--- src/rtl/alu_spi_responder_if.sv ---
// Request/result handshake between the SPI responder (master side) and the ALU core (slave side).
interface alu_spi_responder_if #(
  parameter int DATA_WIDTH = 8,
  parameter int OP_WIDTH   = 4
);
  logic                  o_req_valid;
  logic [OP_WIDTH-1:0]   o_op;
  logic [DATA_WIDTH-1:0] o_operand_a;
  logic [DATA_WIDTH-1:0] o_operand_b;
  logic                  i_result_valid;
  logic [DATA_WIDTH-1:0] i_result;

  modport master (
    output o_req_valid, o_op, o_operand_a, o_operand_b,
    input  i_result_valid, i_result
  );

  modport slave (
    input  o_req_valid, o_op, o_operand_a, o_operand_b,
    output i_result_valid, i_result
  );
endinterface

--- src/rtl/alu_spi_responder.sv ---
// SPI responder for the processor-to-ALU link: receives {operand_b, operand_a, op}, hands it to the
// core, then returns a start marker plus the result LSB first. Optional macro: ALU_RESP_TIMEOUT_EN.
module alu_spi_responder #(
  parameter int DATA_WIDTH     = 8,
  parameter int OP_WIDTH       = 4,
  parameter int TIMEOUT_CYCLES = 16
) (
  input  logic                 i_clock,
  input  logic                 i_reset,
  input  logic                 i_nss,
  input  logic                 i_mosi,
  output logic                 o_miso,
  alu_spi_responder_if.master  alu
);

  localparam int PACKET_WIDTH = OP_WIDTH + 2 * DATA_WIDTH;
  localparam int CNT_MAX      = (PACKET_WIDTH > DATA_WIDTH) ? PACKET_WIDTH : DATA_WIDTH;
  localparam int CNT_W        = $clog2(CNT_MAX);
  localparam int RIDX_W       = $clog2(DATA_WIDTH);

  localparam logic [CNT_W-1:0] CNT_PKT_LAST = CNT_W'(PACKET_WIDTH - 1);
  localparam logic [CNT_W-1:0] CNT_RES_LAST = CNT_W'(DATA_WIDTH - 1);

  if (TIMEOUT_CYCLES < 2) begin : g_timeout_range
    $error("TIMEOUT_CYCLES must be at least 2");
  end

  typedef enum logic [2:0] {
    IDLE,
    RECEIVING,
    REQUEST,
    SEND_START,
    SENDING
  } state_t;

  state_t                  state;
  logic [CNT_W-1:0]        cnt;
  logic [PACKET_WIDTH-1:0] packet;
  logic [PACKET_WIDTH-1:0] packet_next;
  logic [DATA_WIDTH-1:0]   result;
  logic                    tmo_expired;

  // Includes the bit arriving this edge so the outputs load the complete packet on entry to REQUEST.
  always_comb begin
    packet_next      = packet;
    packet_next[cnt] = i_mosi;
  end

`ifdef ALU_RESP_TIMEOUT_EN
  localparam int TMO_W = $clog2(TIMEOUT_CYCLES + 1);
  localparam logic [TMO_W-1:0] TMO_LAST = TMO_W'(TIMEOUT_CYCLES - 1);

  logic [TMO_W-1:0] tmo_cnt;

  assign tmo_expired = (tmo_cnt == TMO_LAST);

  always_ff @(posedge i_clock or negedge i_reset) begin
    if (!i_reset) begin
      tmo_cnt <= '0;
    end else if (state == REQUEST && !i_nss && !alu.i_result_valid && !tmo_expired) begin
      tmo_cnt <= tmo_cnt + 1'b1;
    end else begin
      tmo_cnt <= '0;
    end
  end
`else
  assign tmo_expired = 1'b0;
`endif

  always_ff @(posedge i_clock or negedge i_reset) begin
    if (!i_reset) begin
      state           <= IDLE;
      cnt             <= '0;
      packet          <= '0;
      result          <= '0;
      alu.o_req_valid <= 1'b0;
      alu.o_op        <= '0;
      alu.o_operand_a <= '0;
      alu.o_operand_b <= '0;
    end else if (state != IDLE && i_nss) begin
      // Deselect aborts from any state and beats every other transition.
      state           <= IDLE;
      cnt             <= '0;
      alu.o_req_valid <= 1'b0;
    end else begin
      case (state)
        IDLE: begin
          if (!i_nss && i_mosi) begin
            state <= RECEIVING;
            cnt   <= '0;
          end
        end
        RECEIVING: begin
          packet <= packet_next;
          if (cnt == CNT_PKT_LAST) begin
            state           <= REQUEST;
            cnt             <= '0;
            alu.o_req_valid <= 1'b1;
            alu.o_op        <= packet_next[OP_WIDTH-1:0];
            alu.o_operand_a <= packet_next[OP_WIDTH +: DATA_WIDTH];
            alu.o_operand_b <= packet_next[OP_WIDTH + DATA_WIDTH +: DATA_WIDTH];
          end else begin
            cnt <= cnt + 1'b1;
          end
        end
        REQUEST: begin
          if (alu.i_result_valid) begin
            result          <= alu.i_result;
            state           <= SEND_START;
            alu.o_req_valid <= 1'b0;
          end else if (tmo_expired) begin
            result          <= '1;
            state           <= SEND_START;
            alu.o_req_valid <= 1'b0;
          end
        end
        SEND_START: begin
          state <= SENDING;
          cnt   <= '0;
        end
        SENDING: begin
          if (cnt == CNT_RES_LAST) begin
            state <= IDLE;
            cnt   <= '0;
          end else begin
            cnt <= cnt + 1'b1;
          end
        end
        default: begin
          state <= IDLE;
          cnt   <= '0;
        end
      endcase
    end
  end

  // Decoded from state so the marker and bit 0 line up with the processor's sampling edges.
  always_comb begin
    case (state)
      SEND_START: o_miso = 1'b1;
      SENDING:    o_miso = result[cnt[RIDX_W-1:0]];
      default:    o_miso = 1'b0;
    endcase
  end

endmodule
--- src/flat_wrapper.sv ---
// flat-port wrapper written by rule: the top's interface ports become plain ports
module alu_spi_responder_flat 
#(
  parameter int DATA_WIDTH     = 8,
  parameter int OP_WIDTH       = 4,
  parameter int TIMEOUT_CYCLES = 16
)
  (i_clock, i_reset, i_nss, i_mosi, o_miso, alu_o_req_valid, alu_o_op, alu_o_operand_a, alu_o_operand_b, alu_i_result_valid, alu_i_result);
  alu_spi_responder_if #(.DATA_WIDTH(DATA_WIDTH), .OP_WIDTH(OP_WIDTH)) alu_i ();
  input  logic i_clock;
  input  logic i_reset;
  input  logic i_nss;
  input  logic i_mosi;
  output logic o_miso;
  output wire logic [$bits(alu_i.o_req_valid)-1:0] alu_o_req_valid;
  output wire logic [$bits(alu_i.o_op)-1:0] alu_o_op;
  output wire logic [$bits(alu_i.o_operand_a)-1:0] alu_o_operand_a;
  output wire logic [$bits(alu_i.o_operand_b)-1:0] alu_o_operand_b;
  input wire logic [$bits(alu_i.i_result_valid)-1:0] alu_i_result_valid;
  input wire logic [$bits(alu_i.i_result)-1:0] alu_i_result;
  assign alu_o_req_valid = alu_i.o_req_valid;
  assign alu_o_op = alu_i.o_op;
  assign alu_o_operand_a = alu_i.o_operand_a;
  assign alu_o_operand_b = alu_i.o_operand_b;
  assign alu_i.i_result_valid = alu_i_result_valid;
  assign alu_i.i_result = alu_i_result;
  alu_spi_responder #(.DATA_WIDTH(DATA_WIDTH), .OP_WIDTH(OP_WIDTH), .TIMEOUT_CYCLES(TIMEOUT_CYCLES)) u_core (.i_clock(i_clock), .i_reset(i_reset), .i_nss(i_nss), .i_mosi(i_mosi), .o_miso(o_miso), .alu(alu_i));
endmodule
--- config.mk ---
export PLATFORM = asap7
export DESIGN_NAME = alu_spi_responder_flat
export DESIGN_NICKNAME = d
export VERILOG_FILES = /design/src/rtl/alu_spi_responder_if.sv /design/src/rtl/alu_spi_responder.sv /design/src/flat_wrapper.sv
export SDC_FILE = /design/constraint.sdc
export NUM_CORES = 1
export LEC_CHECK = 0
export BUFFER_PORTS_ARGS = -buffer_cell BUFx4_ASAP7_75t_R
export CORE_MARGIN = 1
export CORE_UTILIZATION = 49
export CORNER = BC
export CTS_BUF_LIST = BUFx8_ASAP7_75t_R
export DETAILED_ROUTE_END_ITERATION = 16
export GPL_ROUTABILITY_DRIVEN = 0
export PLACE_DENSITY = 0.72
export SYNTH_ARGS = -nofsm -noshare
export SYNTH_HDL_FRONTEND = slang
export SYNTH_SLANG_ARGS = --single-unit
export TNS_END_PERCENT = 30
--- constraint.sdc ---
# times in ps, capacitances in fF
create_clock -name i_clock -period 170 [get_ports i_clock]
set_clock_uncertainty 5 [all_clocks]
set_input_delay 8.5 -clock i_clock [delete_from_list [all_inputs] [get_ports i_clock]]
set_output_delay 8.5 -clock i_clock [all_outputs]
set_load 2 [all_outputs]
==> results of run 1 <==
==> cells in the final DEF (no fill, tap or decap), types with 2 or more instances in the layout <==
cell and instances:
AND2x2_ASAP7_75t_R 6, AND2x4_ASAP7_75t_R 2, AND3x1_ASAP7_75t_R 29, AND3x4_ASAP7_75t_R 6, AND4x2_ASAP7_75t_R 2, AO21x1_ASAP7_75t_R 39, AO21x2_ASAP7_75t_R 2, AO22x1_ASAP7_75t_R 3
AO32x1_ASAP7_75t_R 4, AOI21x1_ASAP7_75t_R 15, BUFx2_ASAP7_75t_R 21, BUFx3_ASAP7_75t_R 52, BUFx4_ASAP7_75t_R 33, BUFx6f_ASAP7_75t_R 23, BUFx8_ASAP7_75t_R 5, DFFASRHQNx1_ASAP7_75t_R 56
INVx1_ASAP7_75t_R 32, INVx2_ASAP7_75t_R 2, INVx3_ASAP7_75t_R 2, NAND2x1_ASAP7_75t_R 21, NOR2x1_ASAP7_75t_R 19, NOR2x2_ASAP7_75t_R 3, OA211x2_ASAP7_75t_R 7, OA21x2_ASAP7_75t_R 12
OAI21x1_ASAP7_75t_R 11, OR2x2_ASAP7_75t_R 3, OR2x6_ASAP7_75t_R 2, OR3x1_ASAP7_75t_R 14, OR3x2_ASAP7_75t_R 2, OR4x1_ASAP7_75t_R 2, OR5x1_ASAP7_75t_R 3, TIEHIx1_ASAP7_75t_R 56
==> state kept, by name (all words and copies together), names as in the netlist <==
| signal | cells |
|---|---|
| u_core.alu.o_op | 4 |
| u_core.alu.o_operand_a | 8 |
| u_core.alu.o_operand_b | 8 |
| u_core.alu.o_req_valid | 1 |
| u_core.cnt | 5 |
| u_core.packet | 19 |
| u_core.result | 8 |
| u_core.state | 3 |
==> per-layer routing <==
layer / routed length [um] / track usage [%]
M6: 0 / 0
M2: 345 / 20.9
M7: 0 / 0
M4: 125 / 3.22
M3: 514 / 18.9
M5: 34 / 2.94
==> area by class of cell <==
cell class | instances | area (sq um) | area share, %
clock buffers | 5 | 0.875 | 1.38
clock inverters | 3 | 0.467 | 0.735
inverters | 35 | 1.62 | 2.55
multi-input cells | 214 | 21.9 | 34.5
flip-flops and latches | 56 | 21.2 | 33.4
well taps | 70 | 2.04 | 3.22
tie cells | 56 | 2.45 | 3.86
repair buffers | 130 | 12.9 | 20.4
==> kinds of logic after synthesis <==
kind of cell	Yosys count	share of synthesized area, %
compound gates	95	21.8
flops	56	47.0
buf+inv	56	7.58
simple gates	118	23.6
other cells	1	0.0967
==> worst register-to-register path, stage delays in order (launching register included) <==
cell,delay (ps)
DFFASRHQNx1_ASAP7_75t_R,49
BUFx6f_ASAP7_75t_R,19
BUFx6f_ASAP7_75t_R,13
BUFx6f_ASAP7_75t_R,12
BUFx6f_ASAP7_75t_R,13
NOR2x2_ASAP7_75t_R,10
BUFx6f_ASAP7_75t_R,16
BUFx6f_ASAP7_75t_R,14
AND5x1_ASAP7_75t_R,30
AO21x1_ASAP7_75t_R,12
==> what timing repair did <==
item / 4_1_cts / 5_1_grt
hold buffers: 21 / 0
endpoints found under the setup margin: 52 / 57
hold endpoints to repair: 65 / 0
pin swaps: 22 / 9
resized for setup: 45 / 10
setup buffers: 13 / 8
gates cloned: 3 / 0
==> report_power, final <==
part / internal [W] / switching (W) / leakage (nW)
Sequential: 0.000438 / 0.0000317 / 6.64
Clock: 0.000146 / 0.000172 / 0.953
Combinational: 0.000353 / 0.000327 / 35.6
==> path summary, 6_finish.rpt <==
check | start | endpoint | slack [ps] | cells after the start
setup / recovery | u_core.cnt[1] | o_miso | -43 | 7
hold / removal | alu_i_result_valid | u_core.alu.o_req_valid | 2 | 4
setup reg to reg | u_core.cnt[0] | u_core.cnt[3] | -36 | 9
hold reg to reg | u_core.packet[13] | u_core.packet[13] | 34 | 1
max in group asynchronous | i_reset | u_core.packet[8] | 79 | 5
min in group asynchronous | i_reset | u_core.packet[1] | 4 | 4
==> stage by stage <==
stage	TNS (ps)	instance area [sq um]
final	-1014	63.5
after global routing	-1200	63.5
after CTS	-867	62.5
after detailed placement	-761	56.4
after global placement	-762	56.4
after floorplan	-814	47.6
==> metrics.txt, run 1 <==
# TYPE chip_impl_metric gauge
chip_impl_metric{name="design.portCount",unit=""} 35
chip_impl_metric{name="cellLeakagePower",unit="nW"} 43.2
chip_impl_metric{name="final.fill_count",unit=""} 465
chip_impl_metric{name="layout_setup_ws",unit="ps"} -42.7
chip_impl_metric{name="syn-instance-count",unit=""} 326
chip_impl_info{name="start_kind",value="flip-flop"} 1
chip_impl_info{name="synth.top_cells.by_count",value="DFFASRHQNx1_ASAP7_75t_R, AO21x1_ASAP7_75t_R, AND3x1_ASAP7_75t_R, INVx1_ASAP7_75t_R"} 1
chip_impl_metric{name="number_of_placed_instances_with_taps_included",unit=""} 517
chip_impl_metric{name="global_route_wire_length_before_repair",unit="um"} 1640
chip_impl_metric{name="synthesized_area_per_cell",unit="sq um"} 0.139
chip_impl_metric{name="design.core.area",unit="sq um"} 90.3
chip_impl_info{name="timing.critical_path.max_delay_family",value="flip-flops"} 1
chip_impl_metric{name="maxSlewViolCount",unit=""} 0
chip_impl_info{name="cp_slowest_cell",value="DFFASRHQNx1_ASAP7_75t_R"} 1
chip_impl_info{name="critical_path.endpoint_type",value="output port"} 1
chip_impl_metric{name="viasPerCell",unit=""} 6.56
chip_impl_metric{name="place_worst_setup_slack",unit="ps"} -29.4
chip_impl_metric{name="number_of_violations_of_the_max_capacitance_limit",unit=""} 0
chip_impl_metric{name="drc",unit=""} 0
chip_impl_metric{name="timing_hold_violations_final",unit=""} 0
chip_impl_info{name="synth_most_common_cell",value="DFFASRHQNx1_ASAP7_75t_R"} 1
chip_impl_info{name="worst_setup_path_class",value="flip-flop to output port"} 1
chip_impl_metric{name="number_of_sinks_driven_by_the_clock_tree",unit=""} 56
chip_impl_metric{name="nets",unit=""} 511
chip_impl_metric{name="core.rowCount",unit=""} 35
chip_impl_metric{name="timing_worst_slew_pin_value",unit="ps"} 124
chip_impl_info{name="synth_flop_cell",value="DFFASRHQNx1_ASAP7_75t_R"} 1
chip_impl_info{name="ys_top_cells_by_area",value="DFFASRHQNx1_ASAP7_75t_R, AO21x1_ASAP7_75t_R, AND3x1_ASAP7_75t_R, NAND2x1_ASAP7_75t_R, NOR2x1_ASAP7_75t_R"} 1
chip_impl_metric{name="detail_route.iter0.violations",unit=""} 132
chip_impl_metric{name="timing.slew.headroom",unit="%"} 61.3
chip_impl_metric{name="worst_hold_slack",unit="ps"} 2.31
chip_impl_metric{name="p_total",unit="W"} 0.00147
chip_impl_metric{name="yosysUniqueCellTypes",unit=""} 30
chip_impl_metric{name="ys_seq_area_share",unit="%"} 47.0
chip_impl_metric{name="post-synth-top-area-fraction",unit="%"} 47.0
chip_impl_metric{name="timing.critical_path.fanout_max",unit=""} 5
chip_impl_metric{name="final_cells",unit=""} 569
chip_impl_info{name="clk_root_buffer_cell",value="BUFx8_ASAP7_75t_R"} 1
chip_impl_metric{name="initial_utilization",unit="%"} 50.1
chip_impl_metric{name="drt-pass1-iter-count",unit=""} 5
chip_impl_metric{name="required_time_of_the_critical_path",unit="ps"} 157
chip_impl_metric{name="fp.dieW",unit="um"} 11.6
chip_impl_metric{name="route.antenna.remaining_nets",unit=""} 0
chip_impl_metric{name="grt_overflow",unit=""} 0
chip_impl_info{name="crit_path_cell_trace",value="BUFx3, OR2x6, BUFx6f, OA222x2, NAND2x1, AO32x1, BUFx4f"} 1
chip_impl_info{name="failing_checks",value="negative setup slack"} 1
chip_impl_metric{name="cts-buffers-inserted",unit=""} 5
chip_impl_metric{name="postSynth.asyncResetShare",unit="%"} 100
chip_impl_metric{name="clk_latency",unit="ps"} 40
chip_impl_metric{name="insertedDiodeCount",unit=""} 0
chip_impl_metric{name="p_per_area",unit="nW/um^2"} 23100
chip_impl_info{name="result_of_the_run",value="complete, but fails checks"} 1
chip_impl_metric{name="min_cycle_time_layout",unit="ps"} 213
chip_impl_metric{name="peakVddDrop",unit="mV"} 8.08
chip_impl_metric{name="die_height",unit="um"} 11.6
chip_impl_info{name="grt_setup_unrepaired",value="yes"} 1
chip_impl_metric{name="post_route_cells_drive_above_1_share",unit="%"} 38.5
chip_impl_metric{name="drt-total-wl",unit="um"} 1020
chip_impl_metric{name="yosysWarningCount",unit=""} 1
chip_impl_metric{name="setup_viol",unit=""} 50
chip_impl_metric{name="max_freq",unit="GHz"} 4.70
chip_impl_metric{name="global_router_s_overall_resource_usage",unit="%"} 9.36
chip_impl_metric{name="layout_worst_path_cycle_share",unit="%"} 125
chip_impl_metric{name="worst_ep_arrival_time",unit="ps"} 199
chip_impl_metric{name="grt_pass1_vias",unit=""} 3427
chip_impl_metric{name="maximum_number_of_pins_on_one_net_before_global_route_repair",unit=""} 39
chip_impl_metric{name="flow.area_growth_from_synthesis",unit="%"} 40.4
chip_impl_metric{name="place_hpwl",unit="um"} 667
chip_impl_metric{name="finalCoreUtilization",unit="%"} 70.3
chip_impl_info{name="synth_largest_area_cell",value="DFFASRHQNx1_ASAP7_75t_R"} 1
chip_impl_metric{name="place.port_buffers",unit=""} 34
chip_impl_metric{name="wl_per_cell",unit="um"} 1.79
chip_impl_info{name="hold_path_class",value="input pin to flip-flop"} 1
chip_impl_info{name="cts_tree",value="built"} 1
chip_impl_metric{name="clockBufferDepth",unit=""} 2
chip_impl_metric{name="synth-seq-cells",unit=""} 56
chip_impl_metric{name="clkSlewWorstSetupHoldPaths",unit="ps"} 17
chip_impl_metric{name="netlist_area",unit="sq um"} 45.2
chip_impl_metric{name="worst-path-buf-inv",unit=""} 3
chip_impl_metric{name="slowest_delay",unit="ps"} 47
chip_impl_metric{name="num_vias",unit=""} 3734
chip_impl_metric{name="htree_num_levels",unit=""} 2
chip_impl_metric{name="dieArea",unit="sq um"} 135
Note: power is estimated with default switching activity, not from simulation.
==> inputs of run 2 (changes only) <==
Settings changed: REMOVE_ABC_BUFFERS from default to 1.
==> run 2 against run 1 <==
Net effect: the run still ends with negative setup slack unresolved; sequential cell count is the same; worst setup slack worse by 3.7 ps; utilization fell by 2.6 points; register-to-register slack improved by 6 ps; critical endpoint unchanged; first-iteration DRC count fell by 38%; cell area fell by 3.8%; worst hold slack better by 2.4 ps; non-clock buffer count shrank 15.
==> metrics.txt, run 2 (synthesis gave the netlist of run 1 again) <==
# TYPE chip_impl_metric gauge
chip_impl_info{name="result_of_the_run",value="complete, but fails checks"} 1
chip_impl_info{name="failing_checks",value="negative setup slack"} 1
chip_impl_metric{name="min_cycle_time_layout",unit="ps"} 216
chip_impl_metric{name="drt-total-wl",unit="um"} 957
chip_impl_metric{name="finish.instance_area",unit="sq um"} 61.1
chip_impl_metric{name="worst_ep_arrival_time",unit="ps"} 203
chip_impl_metric{name="layout_setup_ws",unit="ps"} -46.4
chip_impl_metric{name="drt-pass1-iter-count",unit=""} 3
chip_impl_metric{name="clk_latency",unit="ps"} 39
chip_impl_metric{name="die_height",unit="um"} 11.6
chip_impl_metric{name="global_router_s_overall_resource_usage",unit="%"} 8.78
chip_impl_metric{name="maxSlewViolCount",unit=""} 0
chip_impl_metric{name="max_freq",unit="GHz"} 4.62
chip_impl_metric{name="worst-path-buf-inv",unit=""} 3
chip_impl_metric{name="route.antenna.remaining_nets",unit=""} 0
chip_impl_metric{name="design.core.area",unit="sq um"} 90.3
chip_impl_metric{name="place_hpwl",unit="um"} 673
chip_impl_info{name="hold_path_class",value="input pin to flip-flop"} 1
chip_impl_metric{name="wl_per_cell",unit="um"} 1.73
chip_impl_metric{name="initial_utilization",unit="%"} 50.1
chip_impl_metric{name="layout_worst_path_cycle_share",unit="%"} 127
chip_impl_metric{name="global_route_wire_length_before_repair",unit="um"} 1540
chip_impl_info{name="most-common-layout-cells",value="DFFASRHQNx1_ASAP7_75t_R, TIEHIx1_ASAP7_75t_R, AO21x1_ASAP7_75t_R, BUFx3_ASAP7_75t_R, BUFx4_ASAP7_75t_R"} 1
chip_impl_metric{name="final.fill_count",unit=""} 479
chip_impl_info{name="grt_setup_unrepaired",value="yes"} 1
chip_impl_metric{name="p_per_area",unit="nW/um^2"} 22300
chip_impl_metric{name="worst_hold_slack",unit="ps"} 4.70
chip_impl_metric{name="clockBufferDepth",unit=""} 2
chip_impl_info{name="cts_tree",value="built"} 1
chip_impl_metric{name="setup_viol",unit=""} 55
chip_impl_metric{name="htree_num_levels",unit=""} 2
chip_impl_metric{name="number_of_sinks_driven_by_the_clock_tree",unit=""} 56
chip_impl_metric{name="clkSlewWorstSetupHoldPaths",unit="ps"} 17
chip_impl_info{name="register_with_the_highest_flop_count",value="u_core.packet"} 1
chip_impl_info{name="worst_setup_path_class",value="flip-flop to output port"} 1
chip_impl_metric{name="setup_total_negative_slack",unit="ps"} -858
chip_impl_metric{name="timing_worst_slew_pin_value",unit="ps"} 109
chip_impl_metric{name="number_of_violations_of_the_max_capacitance_limit",unit=""} 0
chip_impl_info{name="cpMostUsedCell",value="BUFx6f_ASAP7_75t_R"} 1
chip_impl_metric{name="cellLeakagePower",unit="nW"} 40.9
chip_impl_metric{name="grt_pass1_vias",unit=""} 3305
chip_impl_metric{name="place_area",unit="sq um"} 56.4
chip_impl_metric{name="required_time_of_the_critical_path",unit="ps"} 157
chip_impl_metric{name="drc",unit=""} 0
chip_impl_metric{name="flow.area_growth_from_synthesis",unit="%"} 35.1
chip_impl_metric{name="nets",unit=""} 496
chip_impl_metric{name="viasPerCell",unit=""} 6.46
chip_impl_info{name="cp_slowest_cell",value="DFFASRHQNx1_ASAP7_75t_R"} 1
chip_impl_metric{name="dieArea",unit="sq um"} 135
chip_impl_info{name="clk_root_buffer_cell",value="BUFx8_ASAP7_75t_R"} 1
chip_impl_metric{name="cts-buffers-inserted",unit=""} 5
chip_impl_metric{name="fp.dieW",unit="um"} 11.6
chip_impl_info{name="start_kind",value="flip-flop"} 1
chip_impl_metric{name="detail_route.iter0.violations",unit=""} 82
chip_impl_metric{name="multi_input_area",unit="sq um"} 21.4
chip_impl_metric{name="slowest_delay",unit="ps"} 47
chip_impl_metric{name="insertedDiodeCount",unit=""} 0
chip_impl_metric{name="place.port_buffers",unit=""} 34
chip_impl_metric{name="design.portCount",unit=""} 35
chip_impl_info{name="critical_path.endpoint_type",value="output port"} 1
chip_impl_metric{name="timing_hold_violations_final",unit=""} 0
chip_impl_metric{name="peakVddDrop",unit="mV"} 7.28
chip_impl_info{name="crit_path_cell_trace",value="BUFx6f, BUFx6f, OR3x1, OA211x2, OAI21x1, AO32x1, BUFx4f"} 1
chip_impl_metric{name="grt_overflow",unit=""} 0
chip_impl_metric{name="place_worst_setup_slack",unit="ps"} -27.3
chip_impl_metric{name="timing.slew.headroom",unit="%"} 66.1
chip_impl_metric{name="num_vias",unit=""} 3572
chip_impl_metric{name="area.sequential",unit="sq um"} 21.2
chip_impl_metric{name="largest_register_ffs",unit=""} 19
chip_impl_metric{name="core.rowCount",unit=""} 35
chip_impl_metric{name="maximum_number_of_pins_on_one_net_before_global_route_repair",unit=""} 34
chip_impl_info{name="timing.critical_path.max_delay_family",value="compound AO/OA/AOI/OAI gates"} 1
chip_impl_metric{name="post_route_cells_drive_above_1_share",unit="%"} 35.6
chip_impl_metric{name="timing.critical_path.fanout_max",unit=""} 5
[run 2: worst paths after layout]
path                            slack (ps)  depth (start not counted)               from                        end
min in group asynchronous                8                          4            i_reset          u_core.packet[10]
worst max register to register         -29                          6      u_core.cnt[1]  u_core.alu.o_operand_a[3]
worst min register to register          33                          1  u_core.packet[13]          u_core.packet[13]
max in group asynchronous               83                          5            i_reset              u_core.cnt[3]
worst max-delay path                   -46                          7      u_core.cnt[1]                     o_miso
worst min-delay path                     5                          4    alu_i_result[7]           u_core.result[7]
[run 2: layout make-up]
type                    count  share of cell area [%]
clock buffers               5                    1.43
clock inverters             2                   0.239
inverters                  35                    2.60
multi-input cells         214                    35.0
flip-flops and latches     56                    34.8
well taps                  70                    3.34
tie cells                  56                    4.01
repair buffers            115                    18.6
[run 2: what timing repair did]
item | in CTS | in global routing
pin swaps | 24 | 3
gates resized for setup | 26 | 3
gates cloned | 1 | 0
hold endpoints to repair | 66 | 0
hold buffers | 22 | 0
setup buffers | 5 | 1
setup endpoints to repair | 54 | 56
[run 2: per-layer routing]
layer,track usage (%),wire [um],up-vias,share of wire (%)
M1,-,-,1370,-
M2,18.2,324,1979,34
M3,20.5,530,203,55
M4,1.80,85,20,8.9
M5,1.78,16,0,1.7
M6,0,0,0,0
M7,0,0,-,0
[run 2: report_power, final]
part           total (W)  leakage, nW  switching, W  internal, W
sequential      0.000471         6.64     0.0000320     0.000438
combinational   0.000590         33.4      0.000296     0.000293
clock           0.000304        0.859      0.000164     0.000140
total            0.00136         40.9      0.000493     0.000872
[run 2: stage by stage]
| stage | util, % | cells | power, W |
|---|---|---|---|
| after floorplan | - | 360 | 0.000808 |
| after global placement | 62.4 | 517 | 0.000977 |
| after detailed placement | 62.4 | 517 | 0.000982 |
| after CTS | 67.3 | 552 | 0.00136 |
| after global routing | 67.6 | 553 | 0.00141 |
| final | 67.6 | 553 | 0.00136 |
[run 2: worst register-to-register path: cells and delay by family (launching register included)]
family | cells | stage delay, ps
AO/OA/AOI/OAI | 1 | 10
AND/OR/NAND/NOR | 3 | 84
buffers and inverters | 2 | 40
flip-flops | 1 | 47
==> inputs of run 3 (changes only) <==
Settings changed: PLACE_DENSITY 0.72 to 0.7.
Clock period 170 ps to 247 ps, I/O delays scaled along.
==> run 3 against run 2 <==
Net effect: the run now ends clean; wire length decreased by 9.5%; worst hold slack better by 1.2 ps; worst setup slack improved by 54 ps; die area is the same; sequential power fell by 31%; global-route usage decreased by 0.89 points; cell area down 11%; utilization fell by 7.1 points; non-clock buffer count fell by 53; clock-buffer cell count is 1 higher; register-to-register slack improved by 50 ps; via count fell by 6.7%; critical endpoint unchanged; highest routed layer unchanged.
==> metrics.txt, run 3 (synthesis gave the netlist of run 1 again) <==
# TYPE chip_impl_metric gauge
chip_impl_info{name="result_of_the_run",value="finished, final reports clean"} 1
chip_impl_metric{name="peakVddDrop",unit="mV"} 5.86
chip_impl_metric{name="maxSlewViolCount",unit=""} 0
chip_impl_metric{name="final_cells",unit=""} 500
chip_impl_metric{name="post_route_cells_drive_above_1_share",unit="%"} 24.9
chip_impl_metric{name="global_router_s_overall_resource_usage",unit="%"} 7.89
chip_impl_metric{name="reg2reg_slack",unit="ps"} 21
chip_impl_metric{name="cellLeakagePower",unit="nW"} 32.0
chip_impl_metric{name="grt_pass1_vias",unit=""} 3052
chip_impl_metric{name="detail_route.iter0.violations",unit=""} 101
chip_impl_metric{name="setup_viol",unit=""} 0
chip_impl_metric{name="clockBufferDepth",unit=""} 2
chip_impl_metric{name="timing_hold_violations_final",unit=""} 0
chip_impl_metric{name="p_total",unit="W"} 0.000857
chip_impl_metric{name="worst_ep_arrival_time",unit="ps"} 222
chip_impl_info{name="worst_setup_path_class",value="flip-flop to output port"} 1
chip_impl_metric{name="drt-total-wl",unit="um"} 866
chip_impl_metric{name="die_height",unit="um"} 11.6
chip_impl_metric{name="timing.slew.headroom",unit="%"} 63.9
chip_impl_info{name="register_with_the_highest_flop_count",value="u_core.packet"} 1
chip_impl_info{name="most-common-layout-cells",value="DFFASRHQNx1_ASAP7_75t_R, TIEHIx1_ASAP7_75t_R, AO21x1_ASAP7_75t_R, AND3x1_ASAP7_75t_R"} 1
chip_impl_info{name="hold_path_class",value="input pin to asynchronous set/reset pin"} 1
chip_impl_metric{name="design.core.area",unit="sq um"} 90.3
chip_impl_metric{name="grt_overflow",unit=""} 0
chip_impl_metric{name="core.rowCount",unit=""} 35
chip_impl_metric{name="final.fill_count",unit=""} 496
chip_impl_metric{name="clkSlewWorstSetupHoldPaths",unit="ps"} 18
chip_impl_metric{name="largest_register_ffs",unit=""} 19
chip_impl_metric{name="htree_num_levels",unit=""} 2
chip_impl_info{name="critical_path.endpoint_type",value="output port"} 1
chip_impl_metric{name="num_vias",unit=""} 3333
chip_impl_metric{name="insertedDiodeCount",unit=""} 0
chip_impl_info{name="cts_tree",value="built"} 1
chip_impl_metric{name="p_per_area",unit="nW/um^2"} 15700
chip_impl_metric{name="setup_total_negative_slack",unit="ps"} 0
chip_impl_metric{name="dieArea",unit="sq um"} 135
chip_impl_metric{name="number_of_violations_of_the_max_capacitance_limit",unit=""} 0
chip_impl_metric{name="finish.instance_area",unit="sq um"} 54.6
chip_impl_metric{name="place_area",unit="sq um"} 51.9
chip_impl_info{name="cp_slowest_cell",value="DFFASRHQNx1_ASAP7_75t_R"} 1
chip_impl_metric{name="route.antenna.remaining_nets",unit=""} 0
chip_impl_metric{name="timing_worst_slew_pin_value",unit="ps"} 116
chip_impl_metric{name="viasPerCell",unit=""} 6.67
chip_impl_metric{name="layout_worst_path_cycle_share",unit="%"} 96.8
chip_impl_metric{name="required_time_of_the_critical_path",unit="ps"} 230
chip_impl_metric{name="fp.dieW",unit="um"} 11.6
chip_impl_metric{name="flow.area_growth_from_synthesis",unit="%"} 20.8
chip_impl_metric{name="cts-buffers-inserted",unit=""} 5
chip_impl_info{name="start_kind",value="flip-flop"} 1
chip_impl_metric{name="clk_latency",unit="ps"} 38
chip_impl_metric{name="drt-pass1-iter-count",unit=""} 3
chip_impl_metric{name="maximum_number_of_pins_on_one_net_before_global_route_repair",unit=""} 55
chip_impl_metric{name="min_cycle_time_layout",unit="ps"} 239
chip_impl_metric{name="place_hpwl",unit="um"} 595
chip_impl_metric{name="global_route_wire_length_before_repair",unit="um"} 1420
chip_impl_metric{name="wl_per_cell",unit="um"} 1.73
chip_impl_info{name="clk_root_buffer_cell",value="BUFx8_ASAP7_75t_R"} 1
chip_impl_metric{name="nets",unit=""} 442
chip_impl_metric{name="place.port_buffers",unit=""} 34
chip_impl_metric{name="number_of_sinks_driven_by_the_clock_tree",unit=""} 56
chip_impl_metric{name="slowest_delay",unit="ps"} 47
chip_impl_metric{name="timing.critical_path.fanout_max",unit=""} 11
chip_impl_metric{name="design.portCount",unit=""} 35
chip_impl_info{name="crit_path_cell_trace",value="BUFx3, INVx1, AO21x1, OA222x2, NAND2x1, AO32x1, BUFx4"} 1
chip_impl_info{name="grt_setup_unrepaired",value="no"} 1
chip_impl_metric{name="number_of_placed_instances_with_taps_included",unit=""} 472
chip_impl_metric{name="drc",unit=""} 0
chip_impl_metric{name="initial_utilization",unit="%"} 50.1
chip_impl_metric{name="max_freq",unit="GHz"} 4.18
==> run 3: cell count changes in the layout (fill, tap and decap cells not counted), sizes merged <==
cell,change
BUF,-52
AND2,-1
==> run 3: timing repair <==
item,4_1_cts,5_1_grt
setup endpoints to repair,0,1
setup buffers,0,0
hold buffers,20,0
resized for setup,0,1
endpoints found under the hold margin,65,0
==> run 3: cell type report <==
cell class              instances  area, sq um  area share [%]
repair buffers                 62         5.63            10.3
multi-input cells             213         20.5            37.6
clock inverters                 2        0.175           0.320
flip-flops and latches         56         21.2            38.9
clock buffers                   6         1.05            1.92
tie cells                      56         2.45            4.48
inverters                      35         1.55            2.83
well taps                      70         2.04            3.74
==> run 3: worst max-delay path, delay by kind of cell, from the launching register on <==
family / cells / cell delay (ps)
buffers and inverters: 3 / 61
AND/OR/NAND/NOR: 1 / 8
AO/OA/AOI/OAI: 3 / 67
flip-flops: 1 / 47
==> run 3: final timing paths <==
check | from | endpoint | cells after the start
hold / removal | i_reset | u_core.result[3] | 3
setup reg to reg | u_core.state[1] | u_core.alu.o_operand_a[7] | 5
setup / recovery | u_core.cnt[1] | o_miso | 7
max in group asynchronous | i_reset | u_core.packet[14] | 4
min in group i_clock | i_mosi | u_core.packet[3] | 2
hold reg to reg | u_core.packet[5] | u_core.packet[5] | 1
==> run 3: through the flow <==
stage / worst slack (ps) / hold slack [ps] / utilization [%]
3_5_place_dp: 22.2 / 28.0 / 57.5
5_1_grt: 3.20 / 8.63 / 60.5
4_1_cts: 0.169 / 8.30 / 60.5
3_3_place_gp: 26.4 / 27.6 / 57.5
2_1_floorplan: 2.51 / -9.55 / -
6_report: 7.86 / 5.86 / 60.5
==> run 3: routing by layer <==
layer / vias up / wire length (um) / share of wire [%] / global-route usage [%]
M1: 1262 / - / - / -
M2: 1877 / 316 / 36 / 17.2
M3: 171 / 467 / 54 / 17.5
M4: 23 / 63 / 7.3 / 1.92
M5: 0 / 18 / 2.1 / 1.68
M6: 0 / 0 / 0 / 0
M7: - / 0 / 0 / 0
==> run 3: report_power, final <==
group / switching (W) / internal (W) / total, W / leakage [nW]
Sequential: 0.0000218 / 0.000302 / 0.000324 / 6.64
Clock: 0.000116 / 0.000116 / 0.000231 / 1.04
Combinational: 0.000179 / 0.000123 / 0.000302 / 24.3
